[config.mk]
export PLATFORM = ihp-sg13g2
export DESIGN_NAME = accel_cursor
export DESIGN_NICKNAME = d
export VERILOG_FILES = /design/src/rtl/accel_cursor.sv
export SDC_FILE = /design/constraint.sdc
export NUM_CORES = 1
export LEC_CHECK = 0
export BUFFER_PORTS_ARGS = -buffer_cell sg13g2_buf_2
export CAP_MARGIN = 20
export CORE_UTILIZATION = 45
export CTS_BUF_LIST = sg13g2_buf_16
export DETAILED_ROUTE_END_ITERATION = 10
export PLACE_DENSITY = 0.68
export SYNTH_ARGS = -nofsm -noshare
export SYNTH_HDL_FRONTEND = slang
export SYNTH_SLANG_ARGS = --single-unit
export TNS_END_PERCENT = 5
[constraint.sdc]
create_clock -name clk -period 1.4 [get_ports clk]
set_clock_uncertainty 0.1 [all_clocks]
set_input_delay 0.21 -clock clk [delete_from_list [all_inputs] [get_ports clk]]
set_output_delay 0.21 -clock clk [all_outputs]
set_load 0.02 [all_outputs]
[src/rtl/accel_cursor.sv]
// Two-axis grid cursor stepped by held accelerometer tilt samples, with dead-zone, wrap/clamp edges,
// stale-stream lockout and recenter.  Latency: one cycle from divider tick (or center) to new cursor.
// Backpressure: none; samples are taken whenever data_valid strobes and are never stalled.
//
// Ports: clk, reset_n (sync, active-low), en (freezes divider and cursor when low), center (recenter),
//        data_valid/data_x/data_y (sample strobe and signed tilt), cur_col/cur_row (cursor),
//        moved (one-cycle pulse on a coordinate change), stale (sample stream is stale).
// Optional feature: define ACCEL_CURSOR_FAST_EN for a 2-cell step when |tilt| > FAST_THRESH.
module accel_cursor #(
    parameter int COLS        = 40,
    parameter int ROWS        = 30,
    parameter int COL_W       = 6,
    parameter int ROW_W       = 5,
    parameter int DEADZONE    = 100,
    parameter int STEP_DIV    = 50000,
    parameter int WRAP        = 1,
    parameter int INV_X       = 1,
    parameter int INV_Y       = 0,
    parameter int STALE_TICKS = 8,
    parameter int FAST_THRESH = 400
) (
    input  logic             clk,
    input  logic             reset_n,
    input  logic             en,
    input  logic             center,
    input  logic             data_valid,
    input  logic [15:0]      data_x,
    input  logic [15:0]      data_y,
    output logic [COL_W-1:0] cur_col,
    output logic [ROW_W-1:0] cur_row,
    output logic             moved,
    output logic             stale
);

`ifdef ACCEL_CURSOR_FAST_EN
    localparam bit FAST_EN = 1'b1;
`else
    localparam bit FAST_EN = 1'b0;
`endif

    localparam int DIV_W = $clog2(STEP_DIV);
    localparam int STC_W = $clog2(STALE_TICKS + 1);

    logic [DIV_W-1:0] div_cnt;
    logic [STC_W-1:0] stale_cnt;
    logic [15:0]      hx;
    logic [15:0]      hy;
    logic             tick;
    logic [COL_W-1:0] nxt_col;
    logic [ROW_W-1:0] nxt_row;

    // |v| with the most negative code saturated so it cannot wrap back to negative.
    function automatic int magnitude(input logic [15:0] v);
        logic [15:0] neg;
        neg = ~v + 16'd1;
        if (v == 16'h8000) begin
            return 32767;
        end else if (v[15]) begin
            return {16'd0, neg};
        end else begin
            return {16'd0, v};
        end
    endfunction

    // New position along one axis; the step is at most 2 and N >= 2, so a single
    // correction is enough for both wrap and clamp.
    function automatic int step_axis(input int pos, input logic [15:0] v, input bit inv, input int n);
        int m;
        int amt;
        int p;
        m   = magnitude(v);
        amt = (FAST_EN && (m > FAST_THRESH)) ? 2 : 1;
        p   = pos;
        if (m > DEADZONE) begin
            if ((~v[15]) ^ inv) begin
                p = pos + amt;
                if (p >= n) begin
                    p = (WRAP != 0) ? p - n : n - 1;
                end
            end else begin
                p = pos - amt;
                if (p < 0) begin
                    p = (WRAP != 0) ? p + n : 0;
                end
            end
        end
        return p;
    endfunction

    assign tick = en && (div_cnt == DIV_W'(STEP_DIV - 1));

    always_comb begin
        nxt_col = COL_W'(step_axis(int'(cur_col), hx, INV_X != 0, COLS));
        nxt_row = ROW_W'(step_axis(int'(cur_row), hy, INV_Y != 0, ROWS));
    end

    always_ff @(posedge clk) begin
        if (!reset_n) begin
            cur_col   <= '0;
            cur_row   <= '0;
            moved     <= 1'b0;
            stale     <= 1'b1;
            hx        <= '0;
            hy        <= '0;
            div_cnt   <= '0;
            stale_cnt <= '0;
        end else begin
            // A sample on a tick cycle clears the stale count instead of advancing it;
            // the step itself still uses the previously held values.
            if (data_valid) begin
                hx        <= data_x;
                hy        <= data_y;
                stale_cnt <= '0;
                stale     <= 1'b0;
            end else if (tick) begin
                if (stale_cnt != STC_W'(STALE_TICKS)) begin
                    stale_cnt <= stale_cnt + 1'b1;
                end
                if (stale_cnt >= STC_W'(STALE_TICKS - 1)) begin
                    stale <= 1'b1;
                end
            end

            if (center) begin
                cur_col <= COL_W'(COLS / 2);
                cur_row <= ROW_W'(ROWS / 2);
                div_cnt <= '0;
                moved   <= 1'b0;
            end else begin
                if (en) begin
                    div_cnt <= tick ? '0 : div_cnt + 1'b1;
                end
                moved <= 1'b0;
                // Movement is gated by the stale flag as it stood before this tick.
                if (tick && !stale) begin
                    cur_col <= nxt_col;
                    cur_row <= nxt_row;
                    moved   <= (nxt_col != cur_col) || (nxt_row != cur_row);
                end
            end
        end
    end

endmodule

==> results of run 1 <==
kinds of logic after synthesis:
group | after synthesis
AO/OA/AOI/OAI | 82
multiplexers | 5
XOR/XNOR | 23
other | 1
AND/OR/NAND/NOR | 215
flip-flops | 65
buffers and inverters | 34
flip-flops by register name, indices dropped and copies added (netlist names):
name and count:
cur_col 6, cur_row 5, div_cnt 16, hx 16, moved 1, hy 16
stale_cnt 4, stale 1
metal layers:
metal | wire (um) | global-route usage | vias to the layer above
Metal5 | 0 | 0 | -
Metal4 | 213 | 0.00132 | 0
Metal3 | 4930 | 0.105 | 44
Metal2 | 6950 | 0.182 | 1406
Metal1 | - | - | 1781
synthesized netlist by cell type:
library cell	number	area (um^2)
a21o_1	1	12.7
a21oi_1	51	463
a21oi_2	1	14.5
a221oi_1	3	43.5
a22oi_1	9	97.6
and2_1	12	109
and2_2	1	10.9
and3_1	3	38.1
and4_1	6	87.1
buf_1	18	131
buf_2	1	9.07
buf_8	1	23.6
dfrbpq_1	65	3180
inv_1	14	76.2
mux2_1	5	90.7
nand2_1	52	377
nand2b_1	35	318
nand3_1	17	154
nand3b_1	3	38.1
nand4_1	6	65.3
nor2_1	41	298
nor2_2	1	10.9
nor2b_1	5	45.4
nor3_1	12	109
nor4_1	7	76.2
nor4_2	3	65.3
o21ai_1	17	154
or2_1	5	45.4
or3_1	3	38.1
or4_1	3	43.5
tiehi	1	7.26
xnor2_1	12	174
xor2_1	11	160
where the power goes:
group          switching (mW)  internal [mW]
Clock                   0.699           1.78
Sequential             0.0437           2.59
Combinational           0.176          0.155
Total                   0.919           4.53
worst max path at each step:
stage                                    to  cells after the start                from
global placement    cur_row[1]$_SDFFE_PN0P_                      7                  en
floorplan           cur_row[2]$_SDFFE_PN0P_                      7                  en
finish              cur_col[2]$_SDFFE_PN0P_                      8  hx[1]$_SDFFE_PN0P_
detailed placement  cur_row[1]$_SDFFE_PN0P_                      7                  en
global route        cur_col[0]$_SDFFE_PP0P_                      8  hx[7]$_SDFFE_PN0P_
CTS                 cur_row[1]$_SDFFE_PN0P_                      7  hy[1]$_SDFFE_PN0P_
through the flow:
step                power, mW  instances  cell area (um^2)  hold slack (ns)    TNS, ns
floorplan                2.84        489              7030            0.175  -0.000683
global placement         2.96        569              7740            0.205    -0.0552
detailed placement       2.98        569              7740            0.208     -0.305
CTS                      5.47        602              8630           0.0536          0
global route             5.61        603              8680           0.0408    -0.0725
finish                   5.44        603              8680           0.0651          0
final cells by class:
cell class / count / area (um^2) / area share
Timing Repair Buffer: 102 / 902 / 0.104
Tie cell: 65 / 472 / 0.0544
Multi-Input combinational cell: 325 / 3180 / 0.366
Clock buffer: 17 / 771 / 0.0889
Sequential cell: 65 / 3200 / 0.368
Inverter: 14 / 76.2 / 0.00878
Clock inverter: 15 / 81.6 / 0.00941
timing repair:
item	in CTS	in global routing
setup buffers	1	1
pin swaps	1	9
gates cloned	0	0
gates resized for setup	1	11
setup endpoints to repair	6	21
==> results.sh, run 1 <==
export IMPL_outcome="finished with violations"
export IMPL_violations="max-fanout violations"
export IMPL_cp_required_ns=1.38
export IMPL_nets=627
export IMPL_cts_buffers_inserted=17
export IMPL_fp_dieW_um=156
export IMPL_drv_cap=0
export IMPL_yosysSeqAreaShare=0.485
export IMPL_pin_count=50
export IMPL_power_density_nw_per_um2=627
export IMPL_drive_above_1_share=0.153
export IMPL_critPathTopFamily="simple AND/OR/NAND/NOR gates"
export IMPL_synth_xor_area_frac=0.0508
export IMPL_max_stage_delay_ns=0.20
export IMPL_cp_slowest_cell="dfrbpq_1"
export IMPL_worst_slack_ns=0.0625
export IMPL_worstPathMaxFanout=8
export IMPL_worst_pin_slew_ns=0.226
export IMPL_clock_sinks=65
export IMPL_final_common_cell="tiehi"
export IMPL_pre_cts_ws_ns=-0.0752
export IMPL_worstRegToRegCells=8
export IMPL_clock_root_buffer="buf_16"
export IMPL_start_util=0.465
export IMPL_avgSynthCellArea_um2=15.5
export IMPL_cp_common_cell="buf_8"
export IMPL_synth_compound_area_frac=0.120
export IMPL_clkLatencyLatePin_ns=0.22
export IMPL_first_pass_iters=4
export IMPL_peakVddDrop_uv=15500
export IMPL_antenna_found_initial=0
export IMPL_yosys_register_bits=65
export IMPL_r2r_slack_ns=0.06
export IMPL_ant_nets=0
export IMPL_drv_fanout=1
export IMPL_wl_mm=12.1
export IMPL_hold_end="stale$_SDFFE_PN1P_"
export IMPL_finalSetupViolations=0
export IMPL_diodes=0
export IMPL_grt_overflow_total=0
export IMPL_holdBufCountCts=0
export IMPL_most_common_layout_cells="tiehi (65), dfrbpq_1 (59), buf_2 (53)"
export IMPL_power_leakage_nw=383
export IMPL_clkTransAtPathRegs_ns=0.02
export IMPL_dieArea_um2=24300
export IMPL_grt_pass1_vias=3331
export IMPL_taps=0
export IMPL_drcViolationCount=0
export IMPL_netlist_area_um2=6570
export IMPL_rsz0062_at_grt="yes"
export IMPL_yosysWarnings=1
export IMPL_relSlewSlack=0.910
export IMPL_viasPerCell=5.36
export IMPL_netlist_instances=425
export IMPL_drt_iter0_markers=170
export IMPL_path_class="reg2reg"
export IMPL_cp_end_kind="flip-flop"
export IMPL_track_usage=0.0698
export IMPL_cp_start_kind="flip-flop"
export IMPL_io_buffers=49
export IMPL_r2r_start="hx[1]$_SDFFE_PN0P_"
export IMPL_crit_buf_inv=2
export IMPL_grt_max_degree=17
export IMPL_grt_pass1_wl_mm=19.5
export IMPL_h_tree_depth=4
export IMPL_vias=3231
export IMPL_core_rowCount=31
export IMPL_synthSimpleGateAreaFrac=0.294
export IMPL_finalHoldViolCount=0
export IMPL_finalCriticalPeriod_ns=1.34
export IMPL_fillCellCount=777
export IMPL_worstPathArrival_ns=1.32
export IMPL_drv_slew=0
export IMPL_hold_depth=2
export IMPL_synth_comb_area_leader="simple AND/OR/NAND/NOR gates"
export IMPL_gp_congestion=0.486
export IMPL_hold_start="reset_n"
export IMPL_hpwl_mm=9.33
export IMPL_cts_tree="built"
export IMPL_wl_per_cell_um=20.1
export IMPL_clk_path_buf_depth=2
export IMPL_dieHeight_um=156
export IMPL_core_region_area_um2=14100
export IMPL_yosysUniqueCellTypes=33
export IMPL_r2r_end="cur_col[2]$_SDFFE_PN0P_"
export IMPL_fmax_ghz=0.748
export IMPL_cp_cell_sequence="nor4_2 > nand3_1 > mux2_1 > a221oi_1 > buf_8 > buf_8 > nor4_1 > nor3_1"
export IMPL_area_growth_syn_to_layout_pct=32.1
export IMPL_min_path_type="in2reg"
export IMPL_muxShareOfSynthArea=0.0138
export IMPL_period_share=0.955
export IMPL_final_core_util=0.615
No activity file was read; power rests on OpenSTA's default activity.
==> inputs of run 2 (changes only) <==
CAP_MARGIN = not set   (was 20)
CORE_ASPECT_RATIO = 0.6   (was not set)
RECOVER_POWER = 100   (was not set)
==> run 2 against run 1 <==
  * The flow still finishes with violations (max-fanout violations)
  * Routed wire length up 3.3%
  * Critical path depth down 1
  * Combinational power down 4%
  * Worst hold slack better by 0.0094 ns
  * Final cell count up 0.66%
  * Die area up 1.1%
  * Setup slack better by 0.0012 ns
  * Clock power about the same
  * Critical path type unchanged
  * Largest cell class unchanged
==> results.sh, run 2 (synthesis gave the netlist of run 1 again) <==
export IMPL_core_rowCount=24
export IMPL_finalSetupViolations=0
export IMPL_dieArea_um2=24600
export IMPL_max_stage_delay_ns=0.21
export IMPL_area_growth_syn_to_layout_pct=31.5
export IMPL_cp_end_kind="flip-flop"
export IMPL_clock_root_buffer="buf_16"
export IMPL_p_switching_mw=0.929
export IMPL_drv_slew=0
export IMPL_path_class="reg2reg"
export IMPL_ant_nets=0
export IMPL_nets=631
export IMPL_reg_top3="div_cnt (16), hx (16), hy (16)"
export IMPL_cp_start_kind="flip-flop"
export IMPL_clkTransAtPathRegs_ns=0.02
export IMPL_relSlewSlack=0.915
export IMPL_period_share=0.955
export IMPL_worstRegToRegCells=7
export IMPL_finalHoldViolCount=0
export IMPL_first_pass_iters=4
export IMPL_drv_cap=0
export IMPL_wl_metal2_mm=6.18
export IMPL_h_tree_depth=4
export IMPL_drv_fanout=1
export IMPL_dieHeight_um=129
export IMPL_place_area_um2=7670
export IMPL_io_buffers=49
export IMPL_p_clk_frac=0.457
export IMPL_pin_count=50
export IMPL_peakVddDrop_uv=13100
export IMPL_most_common_layout_cells="tiehi (65), buf_1 (65), dfrbpq_1 (59)"
export IMPL_hold_depth=2
export IMPL_rsz0062_at_grt="yes"
export IMPL_finalCriticalPeriod_ns=1.34
export IMPL_cp_cell_sequence="and4_2 > and2_2 > nand4_1 > a21oi_2 > buf_8 > mux2_1 > a21oi_2"
export IMPL_grt_overflow_total=0
export IMPL_grt_pass1_vias=3408
export IMPL_holdBufCountCts=0
export IMPL_clock_sinks=65
export IMPL_critPathTopFamily="simple AND/OR/NAND/NOR gates"
export IMPL_cp_required_ns=1.38
export IMPL_fmax_ghz=0.748
export IMPL_viasPerCell=5.41
export IMPL_clkLatencyLatePin_ns=0.21
export IMPL_track_usage=0.0703
export IMPL_grt_pass1_wl_mm=19.9
export IMPL_pre_cts_ws_ns=-0.0505
export IMPL_clk_path_buf_depth=2
export IMPL_cts_tree="built"
export IMPL_min_path_type="in2reg"
export IMPL_hpwl_mm=9.40
export IMPL_cp_common_cell="a21oi_2"
export IMPL_taps=0
export IMPL_antenna_found_initial=0
export IMPL_final_core_util=0.612
export IMPL_worst_pin_slew_ns=0.214
export IMPL_violations="max-fanout violations"
export IMPL_power_density_nw_per_um2=630
export IMPL_p_int_mw=4.51
export IMPL_wl_per_cell_um=20.6
export IMPL_core_region_area_um2=14100
export IMPL_power_leakage_nw=395
export IMPL_worstPathArrival_ns=1.32
export IMPL_r2r_slack_ns=0.06
export IMPL_fp_dieW_um=191
export IMPL_worstPathMaxFanout=6
export IMPL_outcome="finished with violations"
export IMPL_cp_depth=7
export IMPL_metal3WireLength_mm=6.02
export IMPL_cp_slowest_cell="and4_2"
export IMPL_seqPwrFrac=0.485
export IMPL_worst_slack_ns=0.0637
export IMPL_diodes=0
export IMPL_drcViolationCount=0
export IMPL_cts_buffers_inserted=17
export IMPL_crit_buf_inv=1
export IMPL_vias=3283
export IMPL_drive_above_1_share=0.129
export IMPL_grt_max_degree=17
export IMPL_wl_mm=12.5
export IMPL_gp_congestion=0.504
export IMPL_fin_area_um2=8640
export IMPL_power_share_combinational=0.058
export IMPL_drt_iter0_markers=165
export IMPL_metal4_length_um=271
export IMPL_start_util=0.466
export IMPL_netSwitchingFraction=0.171
run 2: changes by cell type in the layout (fill, tap and decap cells not counted), sizes merged:
cell / previous run / this run
buf: 119 / 123
run 2: layer usage:
layer	part of all wire	track usage
Metal3	0.48	0.126
Metal4	0.022	0
Metal5	0.0020	0
Metal2	0.49	0.159
run 2: power by group through the flow:
stage	sequential [mW]	combinational (mW)	clock [mW]
after floorplan	2.65	0.193	0
after global placement	2.65	0.296	0
after detailed placement	2.65	0.304	0
after CTS	2.63	0.307	2.51
after global routing	2.64	0.358	2.59
final	2.64	0.317	2.49
run 2: final timing paths:
kind                                         startpoint                      end
worst max-delay path            div_cnt[1]$_SDFFE_PP0P_  cur_row[3]$_SDFFE_PN0P_
worst min-delay path                            reset_n       stale$_SDFFE_PN1P_
worst max register to register  div_cnt[1]$_SDFFE_PP0P_  cur_row[3]$_SDFFE_PN0P_
worst min register to register  div_cnt[8]$_SDFFE_PP0P_  div_cnt[8]$_SDFFE_PP0P_
run 2: area by class of cell:
| class | count | area [um^2] |
|---|---|---|
| Clock buffer | 17 | 771 |
| Clock inverter | 15 | 81.6 |
| Fill cell | 728 | 5470 |
| Inverter | 14 | 76.2 |
| Multi-Input combinational cell | 325 | 3180 |
| Sequential cell | 65 | 3200 |
| Tie cell | 65 | 472 |
| Timing Repair Buffer | 106 | 858 |
run 2: metrics by stage:
stage	hold WS [ns]	cells	setup TNS, ns	power [mW]
5_1_grt	0.0626	607	-0.0953	5.59
3_5_place_dp	0.208	565	-0.283	2.96
2_1_floorplan	0.175	489	-0.000683	2.84
6_report	0.0745	607	0	5.44
4_1_cts	0.0556	597	-0.00613	5.45
3_3_place_gp	0.203	565	-0.0541	2.94
run 2: timing repair:
item	CTS	global route
pin swaps	0	12
resized for setup	1	15
hold endpoints to repair	0	0
setup endpoints to repair	2	23
setup buffers	0	10
==> inputs of run 3 (changes only) <==
CELL_PAD_IN_SITES_DETAIL_PLACEMENT = 0   (was not set)
CELL_PAD_IN_SITES_GLOBAL_PLACEMENT = 2   (was not set)
CORE_UTILIZATION = 38   (was 45)
MAX_ROUTING_LAYER = Metal4   (was not set)
PLACE_DENSITY = not set   (was 0.68)
PLACE_DENSITY_LB_ADDON = 0.1   (was not set)
clock period = 1.52 ns   (was 1.4 ns; I/O delays follow)
==> run 3 against run 2 <==
  * The run still ends with max-fanout violations unresolved
  * Final area shrank 1.8%
  * Count of clock-buffer cells in the layout did not move
  * Utilization decreased by 10 points
  * Worst hold slack improved by 0.0029 ns
  * Setup slack got worse by 0.00061 ns
  * Sequential power decreased by 8.3%
  * Die area grew 14%
  * Critical path type unchanged
  * Largest power group unchanged
==> results.sh, run 3 (synthesis gave the netlist of run 1 again) <==
export IMPL_finalCriticalPeriod_ns=1.46
export IMPL_cp_depth=6
export IMPL_antenna_found_initial=0
export IMPL_gp_congestion=0.597
export IMPL_clk_path_buf_depth=2
export IMPL_final_common_cell="tiehi"
export IMPL_final_cell_count_no_fill=592
export IMPL_reg_top3="div_cnt (16), hx (16), hy (16)"
export IMPL_drv_slew=0
export IMPL_core_region_area_um2=16700
export IMPL_p_total_mw=5.01
export IMPL_cp_cell_sequence="and4_2 > and2_2 > nand4_1 > a21oi_2 > mux2_1 > a21oi_1"
export IMPL_drv_cap=0
export IMPL_area_growth_syn_to_layout_pct=29.1
export IMPL_clock_root_buffer="buf_16"
export IMPL_clkTransAtPathRegs_ns=0.02
export IMPL_fmax_ghz=0.686
export IMPL_clkLatencyLatePin_ns=0.21
export IMPL_dieArea_um2=28000
export IMPL_viasPerCell=5.42
export IMPL_path_class="reg2reg"
export IMPL_hold_depth=2
export IMPL_h_tree_depth=4
export IMPL_cts_buffers_inserted=17
export IMPL_cts_tree="built"
export IMPL_max_stage_delay_ns=0.22
export IMPL_hpwl_mm=9.95
export IMPL_io_buffers=49
export IMPL_placedCellCount=560
export IMPL_violations="max-fanout violations"
export IMPL_pin_count=50
export IMPL_fp_dieW_um=205
export IMPL_core_rowCount=26
export IMPL_track_usage=0.0890
export IMPL_dieHeight_um=137
export IMPL_critPathTopFamily="simple AND/OR/NAND/NOR gates"
export IMPL_vias=3206
export IMPL_drive_above_1_share=0.118
export IMPL_cp_slowest_cell="and4_2"
export IMPL_cp_start_kind="flip-flop"
export IMPL_min_path_type="in2reg"
export IMPL_grt_pass1_vias=3521
export IMPL_grt_max_degree=17
export IMPL_rsz0062_at_grt="yes"
export IMPL_clock_sinks=65
export IMPL_power_density_nw_per_um2=590
export IMPL_finalSetupViolations=0
export IMPL_relSlewSlack=0.911
export IMPL_grt_overflow_total=0
export IMPL_power_leakage_nw=549
export IMPL_wl_mm=12.6
export IMPL_tns_ns=0
export IMPL_drcViolationCount=0
export IMPL_nets=616
export IMPL_period_share=0.959
export IMPL_ant_nets=0
export IMPL_worstPathMaxFanout=6
export IMPL_outcome="finished with violations"
export IMPL_peakVddDrop_uv=11900
export IMPL_worstPathArrival_ns=1.44
export IMPL_final_core_util=0.509
export IMPL_finalHoldViolCount=0
export IMPL_diodes=0
export IMPL_holdBufCountCts=0
export IMPL_grt_pass1_wl_mm=20.9
export IMPL_taps=0
export IMPL_wl_per_cell_um=21.3
export IMPL_most_common_layout_cells="tiehi (65), dfrbpq_1 (61), nand2_1 (52), buf_1 (52), a21oi_1 (51)"
export IMPL_drv_fanout=1
export IMPL_cp_required_ns=1.50
export IMPL_start_util=0.395
export IMPL_worst_pin_slew_ns=0.224
export IMPL_drt_iter0_markers=178
export IMPL_worstRegToRegCells=6
export IMPL_first_pass_iters=4
export IMPL_cp_end_kind="flip-flop"
export IMPL_crit_buf_inv=0
[run 3: metal layers]
layer | up-vias | GRT usage | wire [um]
Metal5 | - | - | 0
Metal4 | 0 | 0 | 75
Metal3 | 17 | 0.125 | 6700
Metal2 | 1429 | 0.132 | 5820
Metal1 | 1760 | - | -
[run 3: worst paths after layout]
path	to	from	slack, ns
worst min register to register	hy[13]$_SDFFE_PN0P_	hy[13]$_SDFFE_PN0P_	0.21
worst max register to register	cur_row[1]$_SDFFE_PN0P_	div_cnt[0]$_SDFFE_PP0P_	0.06
worst min-delay path	stale$_SDFFE_PN1P_	reset_n	0.08
worst max-delay path	cur_row[1]$_SDFFE_PN0P_	div_cnt[0]$_SDFFE_PP0P_	0.06
[run 3: area by class of cell]
cell class | count | area, um^2
fill | 1008 | 8170
sequential | 65 | 3190
multi-input combinational | 325 | 3150
clock buffer | 17 | 771
timing repair buffer | 91 | 737
tie | 65 | 472
clock inverter | 15 | 81.6
inverter | 14 | 76.2
[run 3: through the flow]
stage / cell area [um^2] / setup slack, ns / hold slack, ns
finish: 8480 / 0.0631 / 0.0774
global route: 8480 / -0.00798 / 0.0671
CTS: 8480 / 0.0206 / 0.0643
detailed placement: 7630 / -0.0707 / 0.209
global placement: 7630 / -0.0331 / 0.204
floorplan: 7030 / 0.0657 / 0.192
[run 3: where the power goes]
group	switching, mW	internal [mW]
clock network	0.656	1.64
registers	0.0407	2.38
logic	0.160	0.125
total	0.857	4.15
[run 3: what timing repair did]
item	CTS	global route
setup buffers	0	0
hold endpoints to repair	0	0
setup endpoints to repair	0	13
resized for setup	0	10
